==> config.mk <==
export PLATFORM = asap7
export DESIGN_NAME = writeback_queue
export DESIGN_NICKNAME = d
export VERILOG_FILES = /design/src/rtl/writeback_queue.sv
export SDC_FILE = /design/constraint.sdc
export NUM_CORES = 1
export LEC_CHECK = 0
export BUFFER_PORTS_ARGS = -buffer_cell BUFx2_ASAP7_75t_R
export CAP_MARGIN = 15
export CORE_MARGIN = 3
export CORE_UTILIZATION = 60
export CORNER = WC
export CTS_CLUSTER_SIZE = 12
export DETAILED_ROUTE_END_ITERATION = 8
export PLACE_DENSITY_LB_ADDON = 0.1
export SYNTH_ARGS = -nofsm -noshare
export SYNTH_HDL_FRONTEND = slang
export SYNTH_SLANG_ARGS = --single-unit
==> constraint.sdc <==
# times in ps, capacitances in fF
create_clock -name clk -period 1535 [get_ports clk]
set_clock_uncertainty 10 [all_clocks]
set_input_delay 153.5 -clock clk [delete_from_list [all_inputs] [get_ports clk]]
set_output_delay 153.5 -clock clk [all_outputs]
set_load 10 [all_outputs]
==> src/rtl/writeback_queue.sv <==
// Writeback queue: buffers retire requests in a DEPTH-entry FIFO and retires
// them in order, producing one-cycle pulses for PC load, register-file write
// and a generic done. Entries flagged with wselector[3] first offer their low
// data byte on a valid/ready out port and retire only once it is accepted.
//
// Ports:
//   clk, rst                 clock, synchronous active-high reset
//   in_valid / in_ready      request handshake (in_ready = !full)
//   wselector                bit3 out, bit2 pc update, bit1 reg write, bit0 fmode
//   pc, data, rd             request payload
//   done                     one-cycle retire pulse
//   pcenable / next_pc       one-cycle PC-load pulse and target
//   wenable / fmode / wreg / wdata
//                            one-cycle register write pulse, file select, address, data
//   out_valid / out_ready / out_data
//                            out byte handshake, out_data = data[7:0]
module writeback_queue #(
  parameter int unsigned XLEN  = 32,
  parameter int unsigned REGW  = 5,
  parameter int unsigned DEPTH = 4
) (
  input  logic            clk,
  input  logic            rst,
  input  logic            in_valid,
  output logic            in_ready,
  input  logic [3:0]      wselector,
  input  logic [XLEN-1:0] pc,
  input  logic [XLEN-1:0] data,
  input  logic [REGW-1:0] rd,
  output logic            done,
  output logic            pcenable,
  output logic [XLEN-1:0] next_pc,
  output logic            wenable,
  output logic            fmode,
  output logic [REGW-1:0] wreg,
  output logic [XLEN-1:0] wdata,
  output logic            out_valid,
  input  logic            out_ready,
  output logic [7:0]      out_data
);

  localparam int unsigned PtrW = (DEPTH > 1) ? $clog2(DEPTH) : 1;
  localparam int unsigned CntW = PtrW + 1;
  localparam logic [CntW-1:0] DepthCnt = CntW'(DEPTH);

  typedef enum logic [0:0] {
    StIssue,
    StOutWait
  } state_e;

  // FIFO storage
  logic [3:0]      wsel_mem [DEPTH];
  logic [XLEN-1:0] pc_mem   [DEPTH];
  logic [XLEN-1:0] data_mem [DEPTH];
  logic [REGW-1:0] rd_mem   [DEPTH];

  logic [PtrW-1:0] wr_ptr_q, wr_ptr_d;
  logic [PtrW-1:0] rd_ptr_q, rd_ptr_d;
  logic [CntW-1:0] count_q, count_d;

  state_e state_q, state_d;

  logic full, empty, push, pop, out_load;

  logic [3:0]      head_wsel;
  logic [XLEN-1:0] head_pc;
  logic [XLEN-1:0] head_data;
  logic [REGW-1:0] head_rd;

  logic            head_wr;

  logic            done_q, pcenable_q, wenable_q, fmode_q, out_valid_q;
  logic [XLEN-1:0] next_pc_q, wdata_q;
  logic [REGW-1:0] wreg_q;
  logic [7:0]      out_data_q;

  assign full     = (count_q == DepthCnt);
  assign empty    = (count_q == '0);
  assign in_ready = !full;
  // No bypass: a full queue refuses pushes even when it pops this cycle.
  assign push     = in_valid && !full;

  assign head_wsel = wsel_mem[rd_ptr_q];
  assign head_pc   = pc_mem[rd_ptr_q];
  assign head_data = data_mem[rd_ptr_q];
  assign head_rd   = rd_mem[rd_ptr_q];

  // Writes to integer x0 are suppressed; FP f0 is a real register.
  assign head_wr = head_wsel[1] && !((head_rd == '0) && !head_wsel[0]);

  // Issue FSM: decides pops and out-byte loads from the current head.
  always_comb begin
    state_d  = state_q;
    pop      = 1'b0;
    out_load = 1'b0;
    unique case (state_q)
      StIssue: begin
        if (!empty) begin
          if (head_wsel[3]) begin
            out_load = 1'b1;
            state_d  = StOutWait;
          end else begin
            pop = 1'b1;
          end
        end
      end
      StOutWait: begin
        if (out_ready) begin
          pop     = 1'b1;
          state_d = StIssue;
        end
      end
      default: state_d = StIssue;
    endcase
  end

  always_comb begin
    wr_ptr_d = wr_ptr_q;
    rd_ptr_d = rd_ptr_q;
    count_d  = count_q;
    if (push) begin
      wr_ptr_d = wr_ptr_q + 1'b1;
    end
    if (pop) begin
      rd_ptr_d = rd_ptr_q + 1'b1;
    end
    unique case ({push, pop})
      2'b10:   count_d = count_q + 1'b1;
      2'b01:   count_d = count_q - 1'b1;
      default: count_d = count_q;
    endcase
  end

  always_ff @(posedge clk) begin
    if (rst) begin
      state_q  <= StIssue;
      wr_ptr_q <= '0;
      rd_ptr_q <= '0;
      count_q  <= '0;
    end else begin
      state_q  <= state_d;
      wr_ptr_q <= wr_ptr_d;
      rd_ptr_q <= rd_ptr_d;
      count_q  <= count_d;
    end
  end

  // Storage needs no reset; occupancy is tracked by the pointers and count.
  always_ff @(posedge clk) begin
    if (!rst && push) begin
      wsel_mem[wr_ptr_q] <= wselector;
      pc_mem[wr_ptr_q]   <= pc;
      data_mem[wr_ptr_q] <= data;
      rd_mem[wr_ptr_q]   <= rd;
    end
  end

  // Registered retire outputs: pulses last one cycle, payloads hold.
  always_ff @(posedge clk) begin
    if (rst) begin
      done_q      <= 1'b0;
      pcenable_q  <= 1'b0;
      wenable_q   <= 1'b0;
      fmode_q     <= 1'b0;
      next_pc_q   <= '0;
      wreg_q      <= '0;
      wdata_q     <= '0;
      out_valid_q <= 1'b0;
      out_data_q  <= '0;
    end else begin
      done_q     <= pop;
      pcenable_q <= pop && head_wsel[2];
      wenable_q  <= pop && head_wr;
      if (pop && head_wsel[2]) begin
        next_pc_q <= head_pc;
      end
      if (pop && head_wr) begin
        fmode_q <= head_wsel[0];
        wreg_q  <= head_rd;
        wdata_q <= head_data;
      end
      if (out_load) begin
        out_valid_q <= 1'b1;
        out_data_q  <= head_data[7:0];
      end else if (pop) begin
        out_valid_q <= 1'b0;
      end
    end
  end

  assign done      = done_q;
  assign pcenable  = pcenable_q;
  assign next_pc   = next_pc_q;
  assign wenable   = wenable_q;
  assign fmode     = fmode_q;
  assign wreg      = wreg_q;
  assign wdata     = wdata_q;
  assign out_valid = out_valid_q;
  assign out_data  = out_data_q;

endmodule
### After elaboration in Yosys (flattened, before gate mapping)

Memory sizes are Yosys's and may differ from the RTL's. A register that Yosys moved wholly into a read port is not among the register bits.
Index checks and enable logic that the tools add are counted.

| cells by class | value |
|---|---|
| multiply operators | 0 |
| $add $sub $neg | 4 |
| muxes and demuxes | 20 |
| order comparisons | 0 |
| shift-type cells | 0 |
| divide/modulo/power cells | 0 |
| equal/unequal tests | 3 |
| bitwise operators | 1 |
| reduce and logical (&&, ||, !) cells | 14 |

Operators with widths:

| cell | count |
|---|---|
| $mux 2 | 6 |
| $mux 1 | 11 |
| $logic_and 1x1->1 | 6 |
| $pmux 3 s2 | 1 |
| $logic_not 5->1 | 1 |
| $add 2x1->2 const B | 2 |
| $logic_not 1->1 | 4 |
| $pmux 1 s2 | 2 |
| $reduce_bool 2->1 | 2 |
| $add 3x1->3 const B | 1 |
| $eq 3x3->1 const B | 1 |
| $logic_not 3->1 | 1 |
| $sub 3x1->3 const B | 1 |
| $eq 2x1->1 const B | 1 |
| $eq 2x2->1 const B | 1 |
| $not 1->1 | 1 |

| storage, ports and cells | value |
|---|---|
| memories | 4 |
| register bits | 58 |
| memory bits (writable) | 292 |
| output and inout bits | 83 |
| latch bits | 0 |
| ROM bits | 0 |

Memories:

| memory | depth | width | rd ports | clocked after memory_dff | write ports | RTL line | text |
|---|---|---|---|---|---|---|---|
| data_mem | 4 | 32 | 1 | 1 | 1 | 54 | `logic [XLEN-1:0] data_mem [DEPTH];` |
| pc_mem | 4 | 32 | 1 | 1 | 1 | 53 | `logic [XLEN-1:0] pc_mem [DEPTH];` |
| rd_mem | 4 | 5 | 1 | 1 | 1 | 55 | `logic [REGW-1:0] rd_mem [DEPTH];` |
| wsel_mem | 4 | 4 | 1 | 1 | 1 | 52 | `logic [3:0] wsel_mem [DEPTH];` |

### Logic depth before layout (Yosys ltp)

| depth | value |
|---|---|
| word-level depth | 6 |
| depth in mapped cells | 11 |
| depth with buffers taken out | 6 |

### Least setup slack after synthesis

OpenSTA, ideal clock, no wires.

| timing path | value |
|---|---|
| kind | flip-flop to flip-flop |
| start point | reg with a tool-made name |
| end point | reg wdata_q[4], in the netlist wdata[4] |
| data required time | 1498.2 ps |
| library setup time | 26.8 ps |
| data arrival time | 506.8 ps |
| clock period less this slack | 543.6 ps |
| stages on the path, launching flop included | 10 |
| setup slack | 991.4 ps |
| cells stage by stage | DFFHQNx1 BUFx3 OA211x2 OR4x1 OR5x1 BUFx6f NAND2x2 BUFx6f OA211x2 BUFx6f |

RTL lines:

| item | RTL line | text |
|---|---|---|
| to (signal assigned) | 180 | `wdata_q <= head_data;` |
| to (decl) | 73 | `logic [XLEN-1:0] next_pc_q, wdata_q;` |

==> metrics <==
CTS tree=built; Critical Path, Cell by Cell=BUFx5 -> NAND2x1 -> OA21x2 -> AOI22x1 -> AND2x2 -> NAND2x1 -> BUFx2 -> AOI211x1; root buf cell=BUFx4; endpoints failing hold=0; Overflow after GRT=0; GP Congestion=~0.55; Final setup viols=0; Die Wd=around 26 µm; Via Count=approximately 15000; CP Data Required Time=roughly 1700 ps; ratio of cells with drive above 1 in the final layout=23.6%; Leak=2990 nW; most frequent CP cell=NAND2x1; # rows=74; Least-Margin Pin Slew=294 ps; # placed instances=about 2100; Core Util, Final=between 60% and 70%; Max Cap Viol=0; Setup CP Type=reg -> reg; most frequent cells in the layout=437 x AO21x1, 380 x DFFHQNx1, 333 x NOR2x1; # fillers=between 2000 and 2500; unrepaired setup endpoints after global routing=no; wire per inst=2.14 µm; final WL=~4600 µm; ys flop type=DFFHQNx1; final net count=between 2000 and 2500; startpoint types=flop; slew margin rel.=~8.3%; ratio of final minimum period to clock period=between 50 and 60%; Longest Clk Path Bufs=3; Mapped Nets=around 2000; Post-Syn Area=247 µm²; DR iter-0 viols=351; Core ar.=a little over 400 µm²; synth unique cells=27; register area share after synthesis=45.4%; first-pass GRT wire length=~7200 µm; max-slew violation count=0; clock tree sinks=between 300 and 400; Buf/Inv on CP=2; Post-DRT Antenna Nets=0; ys async rst share=0%; syn avg cell area=0.127 µm²; worst ir drop on vdd=approximately 0.0017 V; Cells after Synth=1939; Total GRT Usage=roughly 7.8%; Tightest Hold Check Type=in -> reg; crit-path max cell delay=between 200 and 250 ps; die height=roughly 26 µm; port bufs=between 150 and 200; first-pass detailed-route iteration total=4; IO Count=160; Yosys reg bits=between 300 and 400; vias in the first global route=between 10000 and 15000; Initial Utilization=around three fifths; Skew-Pair Late Insertion Delay=between 150 and 200 ps; drt via density=around 7.1; Resized cells post-CTS=0; largest net degree at the start of global routing=87; slowest CP cell=DFFHQNx3; Reg clk slew, reported paths=between 20 and 25 ps; Total Negative Setup Slacks=0 ps; Ys Warns=1; worst-path fanout max=69; Crit path arrival time=1043 ps; Ant. Diodes=0; HPWL after detailed placement=around 2900 µm; # hold bufs at CTS=0; status=complete, no violations; synthesis-to-layout area growth=5.19%; CTS Buf Count=46; Worst setup EP type=flop; die area=690 µm²; Final min period=918 ps; htree depth=2; Remaining DRCs=0; # Post-CTS Setup Buffers=0; Final Instance Count excl. Fillers=between 2000 and 2500; DP Worst Slack=644 ps; worst setup margin=about 600 ps; pwr dens=slightly below 5000 nW/µm²; Highest Clock Rate=roughly 1100 MHz; commonest non-fill, non-tap cell in the layout=AO21x1; top cell family by delay on the critical path=buffers and inverters
==> final cells by class <==
type                       count  area [µm²]  share of cell area, %
clock buffer                  82        11.7                   4.49
inverter                     239        10.5                   4.04
multi-input combinational   1132         107                   41.4
sequential                   384         112                   43.2
tap                          148        4.32                   1.66
timing repair buffer         179        13.5                   5.21
==> cell families after synthesis <==
| kind of cell | Yosys count | share of synthesized area, % |
|---|---|---|
| buffers and inverters | 423 | 11.1 |
| XOR/XNOR | 4 | 0.260 |
| AND/OR/NAND/NOR | 490 | 17.5 |
| flip-flops | 384 | 45.4 |
| AO/OA/AOI/OAI | 638 | 25.8 |
==> flip-flops by register name (all words and copies together), names as in the netlist, named ones only <==
name,cells
data_mem,128
pc_mem,128
next_pc,32
wdata,32
rd_mem,20
wsel_mem,16
out_data,8
wreg,5
count_q,3
rd_ptr_q,2
wr_ptr_q,2
done,1
fmode,1
out_valid,1
pcenable,1
state_q,1
wenable,1
==> where the power goes <==
part | switching [mW] | internal, mW | total [mW]
clock | 0.0787 | 0.108 | 0.187
combinational | 0.273 | 0.256 | 0.531
sequential | 0.0839 | 0.453 | 0.538
==> metrics by stage <==
| step | cell area, µm² | hold WS (ps) | total power [mW] |
|---|---|---|---|
| floorplan | 247 | 72.5 | 1.04 |
| global placement | 248 | 75.4 | 1.07 |
| detailed placement | 248 | 74.6 | 1.08 |
| CTS | 260 | 22.2 | 1.26 |
| global route | 260 | 13.0 | 1.30 |
| finish | 260 | 30.8 | 1.26 |
==> final timing paths <==
| check | slack [ps] | end | cells past startpoint | start |
|---|---|---|---|---|
| setup / recovery | 617 | next_pc[3] | 8 | flop |
| setup reg to reg | 617 | next_pc[3] | 8 | flop |
| hold reg to reg | 75 | next_pc[5] | 1 | next_pc[5] |
| hold / removal | 31 | data_mem[0][22] | 2 | data[22] |
==> Yosys cell counts (3+ instances only) <==
cell | n | area share (%)
BUFx2 | 136 | 4.0
AOI211x1 | 34 | 2.4
DFFHQNx1 | 384 | 45
NOR2x1 | 333 | 12
INVx1 | 238 | 4.2
AND4x1 | 5 | 0.21
AO21x1 | 437 | 15
BUFx12f | 4 | 0.43
NAND2x1 | 91 | 3.2
AND2x2 | 44 | 1.6
AND3x1 | 7 | 0.25
AOI21x1 | 4 | 0.19
BUFx3 | 10 | 0.35
OR4x1 | 3 | 0.12
OA211x2 | 149 | 7.0
XNOR2x2 | 4 | 0.26
BUFx6f | 34 | 2.0
OR3x1 | 3 | 0.11
OA21x2 | 9 | 0.37
==> metal layers <==
metal	up-vias	global-route usage, %	routed length (µm)
M7	-	0	0
M6	0	0	0
M5	2	2.36	198
M4	183	3.41	500
M3	682	14.7	2050
M2	8022	17.9	1880
M1	6372	-	-
Power figures use the tool's default switching activity.
